$ cat src/rtl/bram_arbiter.sv
// rtl/bram_arbiter.sv - two-port (instruction/data) round-robin arbiter in front of a single on-chip BRAM
module bram_arbiter #(
   parameter int RD_LAT = 1
) (
   input  logic        clk_clk,
   input  logic        reset_reset,

   input  logic        i_valid,
   output logic        i_ready,
   input  logic [9:0]  i_addr,
   output logic        i_rvalid,
   output logic [31:0] i_rdata,

   input  logic        d_valid,
   output logic        d_ready,
   input  logic [9:0]  d_addr,
   input  logic        d_we,
   input  logic [31:0] d_wdata,
   input  logic [3:0]  d_be,
   input  logic        d_lock,
   output logic        d_rvalid,
   output logic [31:0] d_rdata,

   output logic [9:0]  onchip_memory_address,
   output logic        onchip_memory_chipselect,
   output logic        onchip_memory_clken,
   output logic        onchip_memory_write,
   output logic [31:0] onchip_memory_writedata,
   output logic [3:0]  onchip_memory_byteenable,
   input  logic [31:0] onchip_memory_readdata
);

   // lock_q: data port owns the memory for a read-modify-write sequence
   logic lock_q;
   // prio_d_q: 1 when the data port wins the next contention, 0 for instruction
   logic prio_d_q;

   logic grant_i;
   logic grant_d;
   logic rd_accept;

   // In-flight read tracker: one valid bit and one owner bit (1 = data) per latency stage
   logic [RD_LAT-1:0] pipe_vld;
   logic [RD_LAT-1:0] pipe_own;

   // Grant selection: reset blocks everything, a held lock excludes the instruction port,
   // contention is settled by the round-robin priority bit
   always_comb begin
      grant_i = 1'b0;
      grant_d = 1'b0;
      if (!reset_reset) begin
         if (lock_q) begin
            grant_d = d_valid;
         end else if (i_valid && d_valid) begin
            grant_d = prio_d_q;
            grant_i = !prio_d_q;
         end else begin
            grant_i = i_valid;
            grant_d = d_valid;
         end
      end
   end

   assign rd_accept = grant_i | (grant_d & ~d_we);

   // Priority flips to the other port after every grant; lock follows d_lock while granted/held
   always_ff @(posedge clk_clk) begin
      if (reset_reset) begin
         lock_q   <= 1'b0;
         prio_d_q <= 1'b0;
      end else begin
         if (grant_i) begin
            prio_d_q <= 1'b1;
         end else if (grant_d) begin
            prio_d_q <= 1'b0;
         end
         if (grant_d && d_lock) begin
            lock_q <= 1'b1;
         end else if (!d_lock) begin
            lock_q <= 1'b0;
         end
      end
   end

   // Shift accepted reads down the latency pipeline; reset drops anything in flight
   always_ff @(posedge clk_clk) begin
      if (reset_reset) begin
         pipe_vld <= '0;
         pipe_own <= '0;
      end else begin
         pipe_vld[0] <= rd_accept;
         pipe_own[0] <= grant_d;
         for (int k = 1; k < RD_LAT; k++) begin
            pipe_vld[k] <= pipe_vld[k-1];
            pipe_own[k] <= pipe_own[k-1];
         end
      end
   end

   assign i_ready = grant_i;
   assign d_ready = grant_d;

   // Only the last stage is visible; a single owner bit makes both rvalids mutually exclusive
   assign i_rvalid = !reset_reset && pipe_vld[RD_LAT-1] && !pipe_own[RD_LAT-1];
   assign d_rvalid = !reset_reset && pipe_vld[RD_LAT-1] &&  pipe_own[RD_LAT-1];
   assign i_rdata  = onchip_memory_readdata;
   assign d_rdata  = onchip_memory_readdata;

   assign onchip_memory_clken      = 1'b1;
   assign onchip_memory_chipselect = grant_i | grant_d;
   assign onchip_memory_write      = grant_d & d_we;
   assign onchip_memory_address    = grant_d ? d_addr : (grant_i ? i_addr : 10'd0);
   assign onchip_memory_writedata  = grant_d ? d_wdata : 32'd0;
   assign onchip_memory_byteenable = (grant_d && d_we) ? d_be :
                                     ((grant_i || grant_d) ? 4'hF : 4'h0);

endmodule
$ cat config.mk
export PLATFORM = asap7
export DESIGN_NAME = bram_arbiter
export DESIGN_NICKNAME = d
export VERILOG_FILES = /design/src/rtl/bram_arbiter.sv
export SDC_FILE = /design/constraint.sdc
export NUM_CORES = 1
export LEC_CHECK = 0
export ABC_AREA = 1
export BUFFER_PORTS_ARGS = -buffer_cell BUFx4_ASAP7_75t_R
export CORE_ASPECT_RATIO = 1.1
export CORE_MARGIN = 1
export CORE_UTILIZATION = 26
export CORNER = TC
export CTS_BUF_LIST = BUFx8_ASAP7_75t_R
export DETAILED_ROUTE_END_ITERATION = 8
export GPL_ROUTABILITY_DRIVEN = 0
export GPL_TIMING_DRIVEN = 0
export PLACE_DENSITY = 0.79
export SETUP_SLACK_MARGIN = 20.0
export SYNTH_ARGS = -nofsm -noshare
export SYNTH_HDL_FRONTEND = slang
export SYNTH_SLANG_ARGS = --single-unit
$ cat constraint.sdc
# times in ps, capacitances in fF
create_clock -name clk_clk -period 210 [get_ports clk_clk]
set_input_delay 10.5 -clock clk_clk [delete_from_list [all_inputs] [get_ports clk_clk]]
set_output_delay 10.5 -clock clk_clk [all_outputs]
set_load 2 [all_outputs]
* Yosys cells after proc, flatten, opt, wreduce, memory -nomap -nowiden
Cells that the tools add are included.
** Operators by class
- Equal/unequal tests :: 1
- Multiplexer cells :: 15
- Bitwise gates (word level) :: 5
- Reduce and logical (&&, ||, !) cells :: 11
** Operators with widths (number)
- 32-bit 2-to-1 mux :: 1
- 10-bit 2-to-1 mux :: 2
- 1-bit 2-to-1 mux :: 10
- 4-bit 2-to-1 mux :: 2
- 1-bit logical AND :: 6
- 1-bit zero test :: 3
- 1-bit AND :: 2
- 2-bit by 1-bit inequality test with 1-bit output, second input constant :: 1
- 1-bit bitwise OR :: 2
- 2-bit nonzero test :: 1
- 1-bit logical OR :: 1
- 1-bit inverter :: 1
** Word-level totals
- Flip-flop bits (word level) :: 4
- Input bits :: 94
- Output and inout port bits :: 117
- Logic and storage cells :: 36

* Longest topological paths before layout
Gate-level depths: netlist of run 1.
- Depth in word-level cells :: 7
- Gate-level depth with buffers :: 6
- Gate-level depth less buffers :: 5

* Worst setup path after synthesis of run 1
OpenSTA, ideal clock, no wires.
- Kind :: register to output
- From :: register lock_q
- To :: output onchip_memory_writedata[0]
- Data arrival time :: 210.4 ps
- Data required time :: 199.5 ps
- Slack :: -10.9 ps
- Cell stages (with the launch flop) :: 6
- Path buffers :: 1
- Cell sequence :: DFFHQNx1 -> NAND2x2 -> INVx1 -> AOI21x1 -> BUFx4f -> AND2x2
** Between the ends
- Longest elaborated chain between the ends :: 3
** Ends and longest elaborated chain
- start, declared :: line 34 : logic lock_q;
- start signal, assigned :: line 69 : lock_q <= 1'b0;
- start signal, assigned :: line 78 : lock_q <= 1'b1;
- start signal, assigned :: line 80 : lock_q <= 1'b0;
- 1-bit 2-to-1 mux :: line 52 : if (lock_q) begin
- 1-bit 2-to-1 mux :: line 51 : if (!reset_reset) begin
- 32-bit 2-to-1 mux :: line 113 : assign onchip_memory_writedata = grant_d ? d_wdata : 32'd0;
- end, declared :: line 28 : output logic [31:0] onchip_memory_writedata,
No other way between the ends.

* Worst setup path after layout of run 1
- From :: register lock_q
- To :: output onchip_memory_byteenable[1]
** Between the ends
- Longest elaborated chain between the ends :: 5
- Elaborated cells on any way between the ends :: 8
- Classes of those cells :: mux (6); reduce/logical (2)
** Ends and longest elaborated chain
- 1-bit 2-to-1 mux :: line 52
- 1-bit 2-to-1 mux :: line 51
- 1-bit logical OR :: line 115 : ((grant_i || grant_d) ? 4'hF : 4'h0);
- 4-bit 2-to-1 mux :: line 115
- 4-bit 2-to-1 mux (*) :: line 114 : assign onchip_memory_byteenable = (grant_d && d_we) ? d_be :
- end, declared :: line 29 : output logic [3:0] onchip_memory_byteenable,
Every way passes the cells marked *; elsewhere a longest branch is shown, timed or not.

==> metrics, run 1 <==
maximum clock insertion buffer count=2; via count=2100; WP buf/inv=3; wire length per cell=1.73 um; htree depth=1; post-synth cell types=16; CTS Buf Count=3; Hold Path Class=input port to flop; Syn Inst Count=170; CTS tree=done; Row Count=28; Sw Share=30.1%; Worst Path Max Fanout=6; first-pass GRT wire length=1120 um; final core utilization=77.3%; Final Cycle Share=121%; Clock transition at path regs=9 ps; Residual DRC=0; CORE AREA=53.5 um^2; total wire length=735 um; Arr. time, crit path=244 ps; Overall Global Routing Usage=9.94%; drt initial violations=14; Tot Pwr=0.287 mW; peak supply drop=3.20 mV; Reg2Reg Depth=8; Critical Path, Cell by Cell=NAND2x2 -> BUFx3 -> BUFx3 -> OAI21x1 -> NOR2x2 -> AOI21x1 -> BUFx4f; vias in the first global route=2235; Mean Syn Cell Area=0.0853 um^2; Worst Tran Pin Value=38.3 ps; Placed Instance Area=35.0 um^2; Mapped Area=14.5 um^2; Flop pwr share=8.8%; final net count=464; die area=89.7 um^2; Post-CTS Hold Buffers=0; Psw=0.0862 mW; DP Wirelength=615 um; combinational share of power=70.6%; Clk pwr share=20.6%; Port Buffers=177; Leakage=53.6 nW; final setup violation count=50; Root Buffer=BUFx8; area grow syn2layout=185%; antenna-violating nets left=0; crit-path max cell delay=61 ps; status=complete, but fails checks; CP Data Required Time=200 ps; final slew viol count=0; Levels on crit path=7; TritonCTS Sinks=4; filler cell count=270; Synth Warn #=1; failing checks=negative setup slack; pre-CTS setup slack=-43.6 ps; Critical Path Sink Type=output port; worst skew pair latency=41 ps; setup ws final=-44.6 ps; final hold vios=0; # IOs=211; chip height=9.83 um; kind of cell adding the most delay to the critical path=buffers and inverters; Antenna Cells=0; dpl cells=403; global route overflow=0; Hold Path Stages=3; P_int=0.201 mW; Tmin final=255 ps; Slowest-stage cell, CP=DFFHQNx1; Vias/cell=4.95; post-synthesis sequential area ratio=8.04%; Syn Nets=264; largest net degree at the start of global routing=9; ratio of cells with drive above 1 in the final layout=86.1%; fin area=41.3 um^2; fmax=3.93 GHz; unrepaired setup endpoints after global routing=yes; startpoint types=flop; critical path's most frequent cell=BUFx3; Chip Width=9.12 um; iteration count of the initial detailed-routing pass=2; skew final=0.567 ps; PD cells=6940 mW/mm^2; number of max-cap violations=0; #FFs+latches synth=4; Slew headroom=88.0%; fin cells=424; Initial Util=27.1%; Setup CP Type=flop to output port
## area by class of cell
cell class	instances	area (um^2)	share of cell area, %
clock buffers	3	0.525	1.27
plain buffers	70	5.88	14.2
repair inverters	1	0.0583	0.141
inverters	23	1.08	2.61
multi-input cells	72	9.21	22.3
flip-flops and latches	4	1.17	2.82
well taps	56	1.63	3.95
tie cells	1	0.0437	0.106
repair buffers	194	21.7	52.6
## worst paths after layout
kind            start                     endpoint  slack (ps)
max            lock_q  onchip_memory_byteenable[1]         -45
min            d_lock                       lock_q           2
max reg2reg    lock_q                     pipe_vld         -16
min reg2reg  prio_d_q                     prio_d_q          69
## metal layers
layer  up-vias  wire length (um)  global-route usage (%)
M5           0                80                    6.10
M1         833                 -                       -
M3         236               300                    18.9
M6           0                 0                       0
M7           -                 0                       0
M2         944               228                    16.6
M4          87               125                    7.56
## sequential cells by signal, summed over array words and instances, names as in the netlist
name / count
prio_d_q: 1
pipe_own: 1
pipe_vld: 1
lock_q: 1
## kinds of logic (layout without fill, tap and decap cells)
| group | count (synthesis) | in the layout | synth area share (%) |
|---|---|---|---|
| DFF | 4 | 4 | 8.04 |
| and+or+nand+nor | 52 | 52 | 32.2 |
| other | 1 | 1 | 0.302 |
| buffers and inverters | 93 | 291 | 43.4 |
| AOI/OAI and AO/OA | 20 | 20 | 16.1 |
## power groups by stage
stage,logic (mW),clock network [mW],registers (mW)
after global routing,0.210,0.0606,0.0254
after global placement,0.170,0,0.0258
after CTS,0.200,0.0594,0.0253
final,0.202,0.0591,0.0253
after detailed placement,0.171,0,0.0258
after floorplan,0.0764,0,0.0257
## synthesized netlist by cell type, drive strengths merged
| library cell | instances | area share (%) |
|---|---|---|
| NOR2 | 5 | 3.4 |
| DFFHQN | 4 | 8.0 |
| TIEHI | 1 | 0.30 |
| NAND2 | 13 | 8.2 |
| AND2 | 32 | 19 |
| OAI21 | 12 | 9.6 |
| BUF | 70 | 36 |
| AND3 | 2 | 1.2 |
| INV | 23 | 7.1 |
| AOI21 | 8 | 6.4 |
## per-stage QoR
stage          TNS [ps]  hold WS [ps]
2_1_floorplan      -113          17.4
3_3_place_gp      -1753          43.2
3_5_place_dp      -1832          45.0
4_1_cts           -1925          1.87
5_1_grt           -2312          2.83
6_report          -1923          2.04
## worst reg2reg max path, stage delays in order, from the launching register on
cell	delay (ps)
DFFHQNx1	61
NAND2x2	15
BUFx3	23
BUFx3	20
OAI21x1	20
NOR2x2	24
BUFx3	24
BUFx3	17
NOR2x1	10
## timing repair
action	in CTS	in global routing
setup buffers	11	2
pin swaps	14	12
resized for setup	119	9
setup endpoints to repair	51	52
gates cloned	5	0
## layout by cell type, fill, tap and decap left out
master / n
BUFx8: 3
INVx2: 4
INVx3: 1
NOR2x1: 2
BUFx4f: 17
BUFx3: 10
AOI21x1: 8
BUFx12f: 5
NAND2x1: 3
AND3x1: 2
NOR2x2: 3
INVx1: 19
BUFx2: 65
DFFHQNx1: 4
AND2x2: 5
NAND2x2: 10
BUFx4: 129
BUFx6f: 38
AND2x4: 27
OAI21x1: 12
TIEHIx1: 1
Power figures use the tool's default switching activity.
==> inputs of run 2 (changes only) <==
CORE_UTILIZATION = 29   (was 26)
PLACE_DENSITY = 0.83   (was 0.79)
clock period = 270 ps   (was 210 ps; I/O delays follow)
==> run 2 against run 1 <==
Net effect: the flow now finishes without violations; critical path type unchanged; utilization decreased by 1.4 points; critical path depth is the same; routed wire length down 13%; clock skew fell by 0.21 ps; worst hold slack improved by 2.1 ps; clock power fell by 23%; sequential power down 22%; global-route usage is 0.75 points lower; sequential cell count is the same; largest cell class unchanged; die area is 8.2% lower.
==> metrics, run 2 (synthesis gave the netlist of run 1 again) <==
area of the multi-input gates=7.76 um^2 (-16%); drt initial violations=8 (-6); Worst setup startpoint=lock_q; routed wl M3=253 um (-16%); M2 wire length=165 um (-28%); via count=1997 (-4.9%); PD cells=5530 mW/mm^2 (-20%); final net count=454 (-2.2%); total wire length=643 um (-13%); final slew viol count=0 (unchanged); wire length per cell=1.56 um (-10%); Row Count=27 (-3.6%); Post-CTS Hold Buffers=0 (unchanged); Slew headroom=85.2% (-2.8 points); DP Wirelength=597 um (-2.8%); Reg2Reg Depth=7 (-1); Chip Width=8.74 um (-4.2%); Leakage=43.6 nW (-19%); CORE AREA=48.8 um^2 (-8.7%); die area=82.3 um^2 (-8.2%); chip height=9.42 um (-4.2%); htree depth=1 (unchanged); Critical Path Sink Type=output port; commonest non-fill, non-tap cells in the layout=159 x BUFx4, 65 x BUFx2, 29 x AND2x2, 20 x INVx1, 15 x BUFx4f; number of max-cap violations=0 (unchanged); Overall Global Routing Usage=9.20% (-0.75 points); TritonCTS Sinks=4 (unchanged); status=finished, final reports clean; Min Hold Slack=4.09 ps (+2.05 ps); ratio of cells with drive above 1 in the final layout=85.2% (-0.95 points); skew final=0.360 ps (-0.207 ps); maximum clock insertion buffer count=2 (unchanged); Worst R2R Start=lock_q; commonest non-fill, non-tap cell in the layout=BUFx4; Clock transition at path regs=9 ps (about the same); vias in the first global route=2045 (-8.5%); filler cell count=263 (-2.6%); reg2reg end=pipe_vld; register area=1.17 um^2 (unchanged); TNS Setup=0 ps (+1923 ps); final hold vios=0 (unchanged); global route overflow=0 (unchanged); dpl cells=401 (-0.50%); startpoint types=flop; first-pass GRT wire length=947 um (-16%); iteration count of the initial detailed-routing pass=2 (unchanged); M4 Wirelength=126 um (+0.80%); Critical Path End=onchip_memory_writedata[20]; CTS tree=done; Hold Path Class=input port to flop; fmax=3.87 GHz; largest net degree at the start of global routing=11 (+2); peak supply drop=2.16 mV (-33%); antenna-violating nets left=0 (unchanged); CTS Buf Count=3 (unchanged); Antenna Cells=0 (unchanged); Tot Pwr=0.205 mW (-29%); CP Data Required Time=257 ps (+57 ps); r2r setup slk=63 ps (+79 ps); Tmin final=258 ps; final setup violation count=0 (-100%); Arr. time, crit path=245 ps (about the same); Root Buffer=BUFx8; final core utilization=75.9% (-1.4 points); unrepaired setup endpoints after global routing=yes; area grow syn2layout=155%; Vias/cell=4.85 (-2.1%); Worst Path Max Fanout=10 (+4); # IOs=211 (unchanged); Final Cycle Share=95.6%; worst skew pair latency=40 ps (about the same); fin cells=412 (-2.8%); Initial Util=29.7% (+2.6 points); Setup CP Type=flop to output port; Port Buffers=177 (unchanged); min-delay src=d_lock; Residual DRC=0 (unchanged); Worst Tran Pin Value=47.2 ps (+8.98 ps)
[run 2: changes by cell type in the layout (fill, tap and decap cells not counted)]
cell     change
BUFx4       +30
AND2x4      -24
INVx2        -2
BUFx4f       -2
BUFx6f      -30
INVx1        +1
NOR2x1       +1
AND2x2      +24
BUFx12f      -3
NOR2x2       -1
BUFx3        -4
[run 2: metrics by stage]
stage / setup WS, ps / cell area [um^2]
finish: 11.8 / 37.1
global route: 3.63 / 37.1
CTS: 15.4 / 36.4
detailed placement: 7.01 / 34.1
global placement: 9.36 / 34.1
floorplan: 46.1 / 14.5
[run 2: per-layer routing]
metal | global-route usage, % | vias to the layer above | share of wire [%]
M7 | 0 | - | 0
M6 | 0 | 0 | 0
M5 | 7.20 | 0 | 15
M4 | 7.15 | 115 | 20
M3 | 17.1 | 224 | 39
M2 | 14.5 | 845 | 26
M1 | - | 813 | -
[run 2: timing repair]
action,CTS,global route
setup buffers,7,0
endpoints found under the setup margin,48,48
hold endpoints to repair,0,0
resized for setup,28,19
cloned,1,0
pin swaps,3,8
[run 2: area by class of cell]
cell class	instances	area share [%]
Buffer	70	14.9
Multi-Input combinational cell	72	20.9
Tap cell	54	4.25
Clock buffer	3	1.42
Sequential cell	4	3.15
Tie cell	1	0.118
Timing Repair Buffer	185	52.4
Inverter	23	2.87
[run 2: where the power goes]
part | switching, mW | total [mW] | internal, mW
Sequential | 0.000506 | 0.0197 | 0.0192
Combinational | 0.0516 | 0.140 | 0.0879
Clock | 0.00832 | 0.0456 | 0.0373
[run 2: worst min-delay path by stage]
stage | end | slack [ps] | cells past startpoint
after floorplan | lock_q | 20 | 2
after global placement | lock_q | 47 | 3
after detailed placement | lock_q | 47 | 3
after CTS | lock_q | 5 | 3
after global routing | lock_q | 4 | 3
final | lock_q | 4 | 3
[run 2: critical path: stages (launching register included)]
cell and delay (ps):
DFFHQNx1 59, NAND2x2 23, INVx2 11, AOI21x1 14
BUFx6f 26, BUFx6f 23, AND2x2 20, BUFx4 24
==> inputs of run 3 (changes only) <==
CELL_PAD_IN_SITES_DETAIL_PLACEMENT = 2   (was unset)
CELL_PAD_IN_SITES_GLOBAL_PLACEMENT = 2   (was unset)
CORE_ASPECT_RATIO = 1.4   (was 1.1)
CORE_UTILIZATION = 11   (was 29)
PLACE_DENSITY = unset   (was 0.83)
PLACE_DENSITY_LB_ADDON = 0.1   (was unset)
SKIP_CTS_REPAIR_TIMING = 1   (was unset)
==> run 3 against run 2 <==
Net effect: fmax fell by 2.0%; count of clock-buffer cells in the layout did not move; sequential share of layout area fell by 0.21 points; sequential cell count did not move; global-route usage fell by 4.4 points; combinational power rose by 4%; register-to-register slack got worse by 5 ps; cell count rose by 12%; power rose by 3.1%; non-clock buffer count rose by 3; utilization fell by 46 points; highest routed layer unchanged.
==> metrics, run 3 (synthesis gave the netlist of run 1 again) <==
final core utilization=30.4% (-46 points); skew final=0.556 ps (+0.196 ps); Critical Path, Cell by Cell=NAND2x2 -> INVx2 -> AOI21x1 -> BUFx6f -> BUFx6f -> AND2x2 -> BUFx4; Critical Path End=onchip_memory_writedata[10]; GR M4 Demand/Resource=3.79% (-3.4 points); critical path's most frequent cell=BUFx6f; TNS Setup=0 ps (unchanged); M2 wire length=192 um (+16%); dpl cells=447 (+11%); Antenna Cells=0 (unchanged); routed wl M3=347 um (+37%); crit-path max cell delay=60 ps (about the same); vias in the first global route=2202 (+7.7%); Critical Path Sink Type=output port; GR Util M3=9.14% (-7.9 points); final setup violation count=0 (unchanged); Vias/cell=4.49 (-7.3%); unrepaired setup endpoints after global routing=yes; fin cells=461 (+12%); Worst Tran Pin Value=46.2 ps (-1.05 ps); final slew viol count=0 (unchanged); Setup CP Type=flop to output port; via count=2071 (+3.7%); drt initial violations=2 (-6); commonest non-fill, non-tap cell in the layout=BUFx4; Worst R2R Start=lock_q; Worst setup startpoint=lock_q; DP Wirelength=741 um (+24%); Overall Global Routing Usage=4.84% (-4.4 points); antenna-violating nets left=0 (unchanged); Root Buffer=BUFx8; Psw=0.0633 mW (+4.8%); htree depth=1 (unchanged); P_int=0.148 mW (+2.5%); startpoint types=flop; fin area=39.7 um^2 (+7.0%); Residual DRC=0 (unchanged); wire length per cell=1.72 um (+10%); TritonCTS Sinks=4 (unchanged); Arr. time, crit path=250 ps (+5 ps); number of max-cap violations=0 (unchanged); global route overflow=0 (unchanged); PD cells=5330 mW/mm^2 (-3.7%); ratio of cells with drive above 1 in the final layout=85.6% (+0.40 points); CP Data Required Time=257 ps (about the same); Initial Util=11.1% (-19 points); CORE AREA=130 um^2 (+170%); Placed Instance Area=35.5 um^2 (+3.9%); area grow syn2layout=173%; Port Buffers=177 (unchanged); largest net degree at the start of global routing=11 (unchanged); first-pass GRT wire length=1110 um (+17%); Row Count=50 (+85%); die area=182 um^2 (+120%); commonest non-fill, non-tap cells in the layout=146 x BUFx4, 65 x BUFx2, 24 x AND2x2, 22 x BUFx4f, 20 x INVx1; Chip Width=11.7 um (+34%); chip height=15.6 um (+66%); total wire length=793 um (+23%); worst skew pair latency=41 ps (about the same); Tmin final=263 ps (+5.28 ps); r2r setup slk=58 ps (-5 ps); peak supply drop=1.30 mV (-40%); M4 Wirelength=133 um (+5.6%); reg2reg end=pipe_vld; M2 usage=6.95% (-7.5 points); Leakage=46.5 nW (+6.7%); CTS tree=done; Flop pwr share=9.3% (-0.3 points); Reg2Reg Depth=7 (unchanged); fmax=3.80 GHz (-2.0%); combinational share of power=68.9% (+0.8 points); final hold vios=0 (unchanged); Sw Share=29.9% (+0.47 points); maximum clock insertion buffer count=2 (unchanged); status=finished, final reports clean; Worst Path Max Fanout=10 (unchanged); Slew headroom=85.6% (+0.33 points); CTS Buf Count=3 (unchanged); global route hottest layer=M3; Hold Path Class=input port to flop; final net count=457 (+0.66%); Final Cycle Share=97.6% (+2.0 points); Min Hold Slack=5.07 ps (+0.978 ps); Clk pwr share=21.7% (-0.6 points); Slowest-stage cell, CP=DFFHQNx1; # IOs=211 (unchanged); Clock transition at path regs=9 ps (about the same); iteration count of the initial detailed-routing pass=2 (unchanged)
run 3: worst min-delay path by stage:
stage               endpoint  cells past startpoint   start  slack, ps
finish                lock_q                      3  d_lock          5
global placement      lock_q                      3  d_lock         48
detailed placement    lock_q                      3  d_lock         48
floorplan             lock_q                      2  d_lock         20
CTS                   lock_q                      3  d_lock          4
global route          lock_q                      3  d_lock          7
run 3: metrics by stage:
stage / power [mW] / worst slack, ps
CTS: 0.197 / -43.9
global placement: 0.151 / -0.707
detailed placement: 0.151 / 0.790
floorplan: 0.0767 / 46.1
finish: 0.211 / 6.53
global route: 0.219 / -4.98
run 3: area by class of cell:
class                      count  area [um^2]
timing repair buffer         188         20.2
multi-input combinational     72         8.11
clock buffer                   3        0.525
inverter                      23         1.06
fill                         775         90.8
tap                          100         2.92
tie                            1       0.0437
sequential                     4         1.17
buffer                        70         5.64
run 3: worst max-delay path: cells and delay by family, from the launching register on:
family                 cells  cell delay (ps)
buffers and inverters      4               87
DFF                        1               60
AOI/OAI and AO/OA          1               18
and+or+nand+nor            2               43
run 3: layer usage:
metal  part of all wire, %  vias up
M2                      24      891
M6                       0        0
M5                      15        0
M4                      17      137
M1                       -      819
M3                      44      224
M7                       0        -
run 3: power by group through the flow:
| stage | clock network, mW | logic, mW | registers (mW) |
|---|---|---|---|
| final | 0.0459 | 0.146 | 0.0197 |
| after CTS | 0.0464 | 0.131 | 0.0197 |
| after global routing | 0.0478 | 0.151 | 0.0198 |
| after detailed placement | 0 | 0.131 | 0.0201 |
| after floorplan | 0 | 0.0567 | 0.0200 |
| after global placement | 0 | 0.131 | 0.0201 |
